### src/rtl/reg_wb_sched.sv
// Write-back scheduler: arbitrates ALU and load-unit write-back requests
// onto a single register-file write port, and keeps a per-register
// scoreboard that stalls issue on pending writes.
module reg_wb_sched #(
  parameter int unsigned NREG = 16,
  parameter int unsigned DW   = 32
) (
  input  logic            clk,
  input  logic            rst,
  input  logic            iss_valid,
  input  logic [3:0]      iss_rn,
  input  logic [3:0]      iss_rm,
  input  logic [3:0]      iss_rs,
  input  logic [3:0]      iss_rd,
  input  logic            iss_wb,
  output logic            iss_stall,
  input  logic            alu_req,
  input  logic [3:0]      alu_rd,
  input  logic [DW-1:0]   alu_data,
  output logic            alu_ack,
  input  logic            mem_req,
  input  logic [3:0]      mem_rd,
  input  logic [DW-1:0]   mem_data,
  output logic            mem_ack,
  output logic            w_en,
  output logic [3:0]      reg_d,
  output logic [DW-1:0]   w_data,
  output logic [NREG-1:0] busy
);

  // Identity of the requester granted most recently.
  typedef enum logic {
    GNT_ALU = 1'b0,
    GNT_MEM = 1'b1
  } gnt_e;

  gnt_e            last_q, last_d;
  logic [NREG-1:0] busy_q, busy_d;
  logic            w_en_q, w_en_d;
  logic [3:0]      reg_d_q, reg_d_d;
  logic [DW-1:0]   w_data_q, w_data_d;
  logic            alu_win, mem_win;
  logic            iss_set;

  // Scoreboard lookup; indices beyond NREG read as not busy.
  function automatic logic busy_bit(input logic [NREG-1:0] vec, input logic [3:0] idx);
    logic r;
    r = 1'b0;
    for (int unsigned i = 0; i < NREG; i++) begin
      if (idx == 4'(i)) r = vec[i];
    end
    return r;
  endfunction

  // Round-robin arbitration; acks and stall are forced low during reset.
  always_comb begin
    alu_win   = alu_req & (~mem_req | (last_q == GNT_MEM));
    mem_win   = mem_req & ~alu_win;
    alu_ack   = ~rst & alu_win;
    mem_ack   = ~rst & mem_win;
    iss_stall = ~rst & iss_valid &
                (busy_bit(busy_q, iss_rn) | busy_bit(busy_q, iss_rm) |
                 busy_bit(busy_q, iss_rs) | (iss_wb & busy_bit(busy_q, iss_rd)));
    iss_set   = ~rst & iss_valid & iss_wb & ~iss_stall;
  end

  // Next state: grant pointer, write port and scoreboard.
  always_comb begin
    last_d   = last_q;
    w_en_d   = alu_ack | mem_ack;
    reg_d_d  = reg_d_q;
    w_data_d = w_data_q;
    if (alu_ack) begin
      last_d   = GNT_ALU;
      reg_d_d  = alu_rd;
      w_data_d = alu_data;
    end else if (mem_ack) begin
      last_d   = GNT_MEM;
      reg_d_d  = mem_rd;
      w_data_d = mem_data;
    end
    // Clear first, then set, so an issue to the same register wins.
    busy_d = busy_q;
    for (int unsigned i = 0; i < NREG; i++) begin
      if (alu_ack && alu_rd == 4'(i)) busy_d[i] = 1'b0;
      if (mem_ack && mem_rd == 4'(i)) busy_d[i] = 1'b0;
      if (iss_set && iss_rd == 4'(i)) busy_d[i] = 1'b1;
    end
  end

  // State registers with synchronous reset.
  always_ff @(posedge clk) begin
    if (rst) begin
      last_q   <= GNT_MEM;
      busy_q   <= '0;
      w_en_q   <= 1'b0;
      reg_d_q  <= '0;
      w_data_q <= '0;
    end else begin
      last_q   <= last_d;
      busy_q   <= busy_d;
      w_en_q   <= w_en_d;
      reg_d_q  <= reg_d_d;
      w_data_q <= w_data_d;
    end
  end

  assign w_en   = w_en_q;
  assign reg_d  = reg_d_q;
  assign w_data = w_data_q;
  assign busy   = busy_q;

endmodule

### config.mk
export PLATFORM = ihp-sg13g2
export DESIGN_NAME = reg_wb_sched
export DESIGN_NICKNAME = d
export VERILOG_FILES = /design/src/rtl/reg_wb_sched.sv
export SDC_FILE = /design/constraint.sdc
export NUM_CORES = 1
export LEC_CHECK = 0
export ABC_AREA = 1
export BUFFER_PORTS_ARGS = -buffer_cell sg13g2_buf_2
export CELL_PAD_IN_SITES_DETAIL_PLACEMENT = 2
export CELL_PAD_IN_SITES_GLOBAL_PLACEMENT = 2
export CORE_AREA = 18 18 165 168
export CTS_CLUSTER_SIZE = 4
export DETAILED_ROUTE_END_ITERATION = 10
export DIE_AREA = 0 0 183 186
export GPL_TIMING_DRIVEN = 0
export PLACE_DENSITY_LB_ADDON = 0.1
export SLEW_MARGIN = 20
export SYNTH_ARGS = -nofsm -noshare
export SYNTH_HDL_FRONTEND = slang
export SYNTH_SLANG_ARGS = --single-unit
export TNS_END_PERCENT = 10
### constraint.sdc
create_clock -name clk -period 2.2 [get_ports clk]
set_input_delay 0.22 -clock clk [delete_from_list [all_inputs] [get_ports clk]]
set_output_delay 0.22 -clock clk [all_outputs]
set_load 0.01 [all_outputs]
==> results of run 1 <==
==> registers in the layout, indices dropped and copies added (netlist names) <==
signal / flops
w_data: 32
w_en: 1
last_q: 1
reg_d: 4
busy: 16
==> layout make-up <==
| type | count | area, sq um |
|---|---|---|
| fill | 1567 | 12550 |
| multi-input combinational | 380 | 3493 |
| inverter | 41 | 295.7 |
| buffer | 33 | 544.3 |
| tie | 54 | 391.9 |
| clock inverter | 2 | 10.89 |
| sequential | 54 | 2645 |
| timing repair buffer | 164 | 1439 |
| clock buffer | 9 | 212.3 |
==> synthesized netlist by cell type <==
cell	count	area share, %
buf_8	2	0.68
a21oi_1	29	3.8
a221oi_1	35	7.3
inv_2	4	0.42
nand4_1	16	2.5
dfrbpq_1	54	38
inv_4	5	0.78
o21ai_1	2	0.26
nor2_1	84	8.7
nand3_1	77	10
a21oi_2	1	0.21
and3_1	1	0.18
buf_16	6	3.9
nand2_2	17	2.6
buf_1	16	1.7
nor3_1	24	3.1
nor2b_1	34	4.4
inv_1	29	2.3
buf_4	5	1.0
nor2_2	13	2.0
buf_2	4	0.52
inv_8	3	0.78
tiehi	1	0.10
nand2_1	47	4.9
==> kinds of logic (layout without fill, tap and decap cells) <==
| group | after synthesis | in the layout | share of synthesized area, % |
|---|---|---|---|
| other | 1 | 54 | 0.1039 |
| buffers and inverters | 74 | 249 | 12.03 |
| AND/OR/NAND/NOR | 313 | 313 | 38.49 |
| AO/OA/AOI/OAI | 67 | 67 | 11.51 |
| flip-flops | 54 | 54 | 37.87 |
==> power by group through the flow <==
| stage | Combinational, W | Sequential [W] | Clock, W |
|---|---|---|---|
| floorplan | 0.000176 | 0.00142 | 0 |
| global placement | 0.000315 | 0.00141 | 0 |
| detailed placement | 0.000341 | 0.00142 | 0 |
| CTS | 0.000342 | 0.00140 | 0.000564 |
| global route | 0.000375 | 0.00141 | 0.000603 |
| finish | 0.000341 | 0.00140 | 0.000550 |
==> stage by stage <==
step / hold slack, ps / util, % / worst slack, ps
final: 202.4 / 41.85 / 334.0
after global routing: 188.8 / 41.85 / 155.8
after CTS: 193.0 / 41.85 / 304.0
after detailed placement: 309.9 / 40.82 / 111.7
after global placement: 296.9 / 39.91 / 702.2
after floorplan: 288.3 / - / 1025
==> critical path, cell delays in order <==
cell,delay (ps)
buf_4,70
buf_1,200
a21oi_1,100
nand2_1,50
buf_2,90
buf_1,190
inv_4,70
nor2_1,70
buf_4,100
buf_1,180
buf_2,150
buf_1,180
a221oi_1,140
nor2_1,90
==> per-layer routing <==
metal / routed length, um / GRT usage [%]
Metal5: 0 / 0
Metal4: 348 / 0
Metal3: 9870 / 13.89
Metal2: 12920 / 24.40
==> path summary, 6_finish.rpt <==
| kind | start | end | slack (ps) | cells past startpoint |
|---|---|---|---|---|
| min | alu_req | last_q | 200 | 2 |
| max reg2reg | last_q | w_data[7] | 430 | 13 |
| min reg2reg | reg_d[3] | reg_d[3] | 320 | 2 |
| max | rst | w_data[7] | 330 | 14 |
==> impl_metrics.toml, run 1 <==
[outcome]
status = "finished, final reports clean"

[clock_tree]
cts_root_buffer = "buf_8"
post_cts_resize_count = 0
clock_path_buffers = 2
cts_tree = "done"
h-tree-depth = 3
cts_made_buffers = 9
postCtsSetupRepairBufs = 0
clk_pin_slew_ps = 30
hold_buffers = 0
clkSinkCount = 54
insertion_delay_ps = 180

[power_and_ir_drop]
pwr-share-clk_pct = 24.0
p_leak_nw = 797.8
p_sw_w = 0.0004489
seqPwrFrac_pct = 61.2
p_per_area_nw_per_um2 = 253.9
intPower_w = 0.001843
p_sw_share_pct = 19.58
power_w = 0.002293
peakVddDrop_mv = 7.008
p_comb_share_pct = 14.9

[die]
fp.dieArea_sq_um = 34040
rows = 39
die_w_um = 183
die_height_um = 186
coreArea_sq_um = 21580
design.portCount = 150
tapCellCount = 0
initial_core_util_pct = 32.37

[critical_path]
critPathKind = "input port to register"
arrival_ps = 1910
end_kind = "register"
cp_max_fo = 8
start_kind = "input port"
crit_required_ps = 2250

[sta]
maxSlewHeadroom_pct = 85.27
fin_setup_tns_ps = 0
hold_viol = 0
min_period_ps = 1866
period_share_pct = 84.82
slew_viol_final = 0
finalSetupViolations = 0
tightest_slew_ps = 369.4
drv_fanout = 0
rsz0062_at_grt = "no"
skew_ps = 4.143
max_freq_mhz = 535.9

[final_layout]
stdcell_area_sq_um = 9032
drive_gt1_share_pct = 27.95
final_common_cell = "buf_2"
final_cell_mix = "141 x buf_2, 84 x nor2_1, 77 x nand3_1, 54 x dfrbpq_1, 54 x tiehi"
nets = 831
syn_to_final_growth_pct = 29.30
finalNonFillerCells = 737
num_antenna_cells = 0

[yosys]
syn_inst = 509
syn_avg_cell_area_sq_um = 13.72
yosysWarnings = 1
ys_types = 24
syn_area_sq_um = 6985
ys_seq_area_share_pct = 37.87
ys_ff_latch = 54

[placement]
dpl.hpwl_um = 19220
dp.cells = 726
place_congestion = 0.5766
numPortBuffers = 137
dpl_cell_area_sq_um = 8809

[global_routing]
grt.total_usage_pct = 9.242
antenna_found_initial = 0
grt_pass1_vias = 4682
grt.overflow.total = 0
grt_first_pass_wirelength_um = 34770
grt_max_degree = 9

[job]
cap_viol_max_count = 0

[drt]
wl_per_cell_um = 31.39
vias = 4165
via_per_inst = 5.651
drt-pass1-iter-count = 4
postRouteAntennaNets = 0
drt_iter0_markers = 226
drc = 0
routed_wl_um = 23130

[worst_hold_path]
hold_class = "input port to register"
Note: power is estimated with default switching activity, not from simulation.
==> inputs of run 2 (changes only) <==
CORE_AREA = 18 18 177 180   (was 18 18 165 168)
DIE_AREA = 0 0 195 198   (was 0 0 183 186)
clock period = 1.5 ns   (was 2.2 ns; I/O delays follow)
==> run 2 against run 1 <==
  * Clock power is 46% higher
  * Clock-buffer cell count did not move
  * Sequential cell count unchanged
  * Cell count grew 3.5%
  * Critical path depth decreased by 3
  * Critical endpoint is now iss_stall
  * Largest power group unchanged
==> impl_metrics.toml, run 2 (same netlist as run 1, synthesis figures left out) <==
[outcome]
status = "finished, final reports clean"

[power_and_ir_drop]
peakVddDrop_mv = 4.524
p_per_area_nw_per_um2 = 358.5
p_leak_nw = 1002

[sta]
rsz0062_at_grt = "yes"
min_period_ps = 1426
skew_ps = 3.389
hold_viol = 0
max_freq_mhz = 701.3
drv_fanout = 0
maxSlewHeadroom_pct = 85.43
finalSetupViolations = 0
slew_viol_final = 0
tightest_slew_ps = 365.2
period_share_pct = 95.07

[clock_tree]
cts_tree = "done"
cts_made_buffers = 9
h-tree-depth = 3
cts_root_buffer = "buf_8"
insertion_delay_ps = 180
clk_pin_slew_ps = 30
clock_path_buffers = 2
clkSinkCount = 54

[drt]
drc = 0
metal2_length_um = 13110
via_per_inst = 5.585
wl_per_cell_um = 31.47
routed_wl_um = 24010
postRouteAntennaNets = 0
vias = 4261
drt-pass1-iter-count = 4
metal3_length_um = 10610
drt_iter0_markers = 219
dr_wl_metal4_um = 291

[critical_path]
end_kind = "output port"
r2r-start = "busy[15]"
cp_max_fo = 8
crit_top_cell = "nor2_2"
cp.buffers_inverters = 3
crit_family = "simple AND/OR/NAND/NOR gates"
cp_cell_sequence = "nand3_1, nand2_1, nor2_2, nor2_2, nor2_2, nand3_1, nor2_2, buf_8, buf_8, a21oi_2, buf_2"
crit_required_ps = 1350
critPathKind = "register to output port"
r2r_setup_slack_ps = 110
r2r_end = "busy[6]"
reg2regPathDepth = 10
crit_path_max_incr_delay_ps = 230
arrival_ps = 1280
crit_slowest_cell = "dfrbpq_2"
start_kind = "register"

[die]
die_w_um = 195
die_height_um = 198
design.portCount = 150
fp.dieArea_sq_um = 38610
rows = 42
tapCellCount = 0
initial_core_util_pct = 27.78
coreArea_sq_um = 25150

[worst_hold_path]
holdPathEnd = "last_q"
hold_class = "input port to register"
whs_path_depth = 2
hold_start = "alu_req"

[placement]
dpl.hpwl_um = 20000
dp.cells = 726
place_congestion = 0.6050
numPortBuffers = 137
dpl_cell_area_sq_um = 8809

[final_layout]
nets = 857
drive_gt1_share_pct = 33.55
syn_to_final_growth_pct = 35.14
stdcell_area_sq_um = 9440
final_cell_mix = "148 x buf_2, 79 x nor2_1, 77 x nand3_1, 54 x tiehi, 52 x buf_1"
num_antenna_cells = 0
largest_register_ffs = 32
finalNonFillerCells = 763
fill_cells = 1837
final_common_cell = "buf_2"

[job]
cap_viol_max_count = 0

[global_routing]
grt_pass1_vias = 4689
antenna_found_initial = 0
grt.overflow.total = 0
grt_max_degree = 9
grt.total_usage_pct = 8.217
grt_first_pass_wirelength_um = 35470
==> run 2: changes by cell type in the layout (fill, tap and decap cells not counted), moves of 3 or more <==
| cell | change |
|---|---|
| dfrbpq_1 | -16 |
| dfrbpq_2 | +16 |
| buf_1 | +9 |
| buf_2 | +7 |
| inv_1 | -7 |
| buf_4 | +5 |
| buf_8 | +5 |
| inv_2 | +5 |
| nor2_1 | -5 |
| nor2_2 | +5 |
| nand2_1 | -3 |
| nand2_2 | +3 |
==> run 2: repair_timing <==
item | in CTS | in global routing
setup buffers | 2 | 24
hold buffers | 0 | 0
resized for setup | 29 | 28
pin swaps | 2 | 11
setup endpoints to repair | 39 | 35
==> run 2: stage by stage <==
stage,total power [W],TNS (ps),setup slack (ps),util (%),hold slack [ps]
final,0.003385,0,74.00,37.54,122.3
after global routing,0.003522,-36.94,-36.94,37.54,114.5
after CTS,0.003402,-64.73,-64.73,36.21,108.0
after detailed placement,0.002579,-16800,-511.1,35.03,304.9
after global placement,0.002540,-59.33,-34.38,34.25,297.1
after floorplan,0.002340,0,403.7,-,223.8
==> run 2: worst max path at each step <==
stage / start / to / depth (start not counted)
after floorplan: busy[6] / busy[15] / 12
after global routing: busy[5] / iss_stall / 12
final: busy[15] / iss_stall / 11
after detailed placement: rst / w_data[29] / 14
after global placement: busy[15] / busy[4] / 10
after CTS: busy[14] / iss_stall / 11
==> run 2: power breakdown <==
group | switching [W] | internal, W
Clock | 0.000358 | 0.000446
Sequential | 0.0000262 | 0.00203
Combinational | 0.000279 | 0.000240
==> run 2: cell type report <==
| class | instances | area (sq um) | share of cell area, % |
|---|---|---|---|
| plain buffers | 33 | 544.3 | 5.766 |
| clock buffers | 9 | 212.3 | 2.249 |
| clock inverters | 2 | 10.89 | 0.1153 |
| inverters | 41 | 315.7 | 3.344 |
| multi-input cells | 380 | 3533 | 37.42 |
| flip-flops and latches | 54 | 2674 | 28.33 |
| tie cells | 54 | 391.9 | 4.151 |
| repair buffers | 190 | 1758 | 18.62 |
==> run 2: routing by layer <==
layer   vias to the layer above  global-route usage (%)  share of wire (%)
Metal1                     2241                       -                  -
Metal2                     1965                   20.89                 55
Metal3                       55                   12.87                 44
Metal4                        0                 0.09272                1.2
Metal5                        -                       0                  0
==> run 2: worst register-to-register path, stage delays in order, from the launching register on <==
cell and delay (ps):
dfrbpq_2 230, nand3_1 60, nand2_1 70, nor2_2 70, nor2_2 50, nor2_2 50
nand3_1 110, nor2_2 150, buf_1 190, nand4_1 200, a21oi_1 100
==> inputs of run 3 (changes only) <==
SETUP_SLACK_MARGIN = 0.15   (was not set)
==> run 3 against run 2 <==
  * Non-clock buffer count grew 6
  * Fmax grew 0.39%
  * Die area is the same
  * Sequential cell count is the same
  * Clock power is essentially flat
  * Critical path type is now register to register
  * Largest cell class unchanged
  * Highest routed layer unchanged
==> impl_metrics.toml, run 3 (same netlist as run 1, synthesis figures left out) <==
[outcome]
status = "finished, final reports clean"

[drt]
postRouteAntennaNets = 0
drt_iter0_markers = 209
drt-pass1-iter-count = 4
wl_per_cell_um = 31.50
dr_wl_metal4_um = 225
drc = 0
metal3_length_um = 10780
metal2_length_um = 13220
via_per_inst = 5.570
vias = 4283
routed_wl_um = 24220

[global_routing]
grt.overflow.total = 0
grt.total_usage_pct = 8.373
antenna_found_initial = 0
grt_first_pass_wirelength_um = 36150
grt_max_degree = 9
grt_pass1_vias = 4809

[critical_path]
cp_cell_sequence = "nand3_1, nand2_1, nor2_2, nor2_2, nor2_2, nand3_1, nor2_2, buf_8, buf_1, nand4_1, a21oi_1"
crit_path_max_incr_delay_ps = 240
arrival_ps = 1470
critPathKind = "register to register"
crit_top_cell = "nor2_2"
crit_required_ps = 1550
start_kind = "register"
r2r_setup_slack_ps = 80
crit_slowest_cell = "dfrbpq_2"
cp_max_fo = 5
end_kind = "register"

[die]
die_height_um = 198
rows = 42
die_w_um = 195
fp.dieArea_sq_um = 38610
coreArea_sq_um = 25150
design.portCount = 150
initial_core_util_pct = 27.78
tapCellCount = 0

[power_and_ir_drop]
p_per_area_nw_per_um2 = 354.6
p_leak_nw = 993.0
peakVddDrop_mv = 5.135

[sta]
finalSetupViolations = 0
period_share_pct = 94.70
min_period_ps = 1421
drv_fanout = 0
tightest_slew_ps = 365.4
max_freq_mhz = 704.0
rsz0062_at_grt = "yes"
maxSlewHeadroom_pct = 85.43
hold_viol = 0
slew_viol_final = 0
skew_ps = 6.597

[final_layout]
final_cell_mix = "144 x buf_2, 78 x nor2_1, 77 x nand3_1, 59 x buf_1, 54 x tiehi"
nets = 863
final_common_cell = "buf_2"
largest_register_ffs = 32
drive_gt1_share_pct = 34.07
syn_to_final_growth_pct = 38.52
num_antenna_cells = 0
finalNonFillerCells = 769
final_util_pct = 38.48

[clock_tree]
clkSinkCount = 54
cts_made_buffers = 9
h-tree-depth = 3
clk_pin_slew_ps = 30
clock_path_buffers = 2
hold_buffers = 0
cts_root_buffer = "buf_8"
insertion_delay_ps = 180
cts_tree = "done"

[placement]
dpl.hpwl_um = 20000
place_congestion = 0.6050
dp.cells = 726
numPortBuffers = 137

[job]
cap_viol_max_count = 0

[worst_hold_path]
hold_class = "input port to register"
[run 3: changes by cell type in the layout (fill, tap and decap cells not counted), moves of 2 or more]
cell	change
inv_2	+2
nor3_1	-2
buf_16	+3
buf_2	-4
nor3_2	+2
buf_4	-5
buf_8	+5
buf_1	+7
inv_1	-3
[run 3: final timing paths]
path	to	startpoint	depth (start not counted)
worst max-delay path	busy[4]	busy[14]	11
worst min-delay path	last_q	alu_req	2
worst max register to register	busy[4]	busy[14]	11
worst min register to register	reg_d[3]	reg_d[3]	2
[run 3: final cells by class]
type | count | area [sq um]
Sequential cell | 54 | 2674
Buffer | 33 | 591.5
Clock buffer | 9 | 212.3
Fill cell | 1823 | 15470
Multi-Input combinational cell | 380 | 3556
Timing Repair Buffer | 196 | 1907
Inverter | 41 | 332.0
Clock inverter | 2 | 10.89
Tie cell | 54 | 391.9
[run 3: critical path, delay by kind of cell (launching register included)]
kind | cells | cell delay (ps)
AOI/OAI and AO/OA | 1 | 120
buffers and inverters | 2 | 200
DFF | 1 | 240
and+or+nand+nor | 8 | 730
[run 3: power breakdown]
group	switching, W	total (W)	internal, W
sequential	0.0000263	0.00206	0.00203
clock	0.000359	0.000806	0.000446
combinational	0.000288	0.000565	0.000277
total	0.000674	0.00343	0.00276
[run 3: timing repair]
| item | in CTS | in global routing |
|---|---|---|
| resized for setup | 61 | 20 |
| pin swaps | 14 | 18 |
| setup buffers | 29 | 3 |
| setup endpoints to repair | 52 | 41 |
[run 3: per-layer routing]
metal | up-vias | track usage [%] | part of all wire, %
Metal3 | 42 | 13.12 | 45
Metal1 | 2258 | - | -
Metal5 | - | 0 | 0
Metal4 | 0 | 0.09272 | 0.93
Metal2 | 1983 | 21.28 | 55
[run 3: per-stage QoR]
step / setup slack (ps) / hold WS, ps / setup TNS, ps / instance area [sq um] / total power, W
2_1_floorplan: 403.7 / 223.8 / 0 / 7370 / 0.002340
3_3_place_gp: -34.38 / 297.1 / -59.33 / 8613 / 0.002540
3_5_place_dp: -511.1 / 304.9 / -16800 / 8809 / 0.002579
4_1_cts: 70.55 / 108.0 / 0 / 9504 / 0.003436
5_1_grt: -17.86 / 122.7 / -17.86 / 9676 / 0.003571
6_report: 79.47 / 130.1 / 0 / 9676 / 0.003432
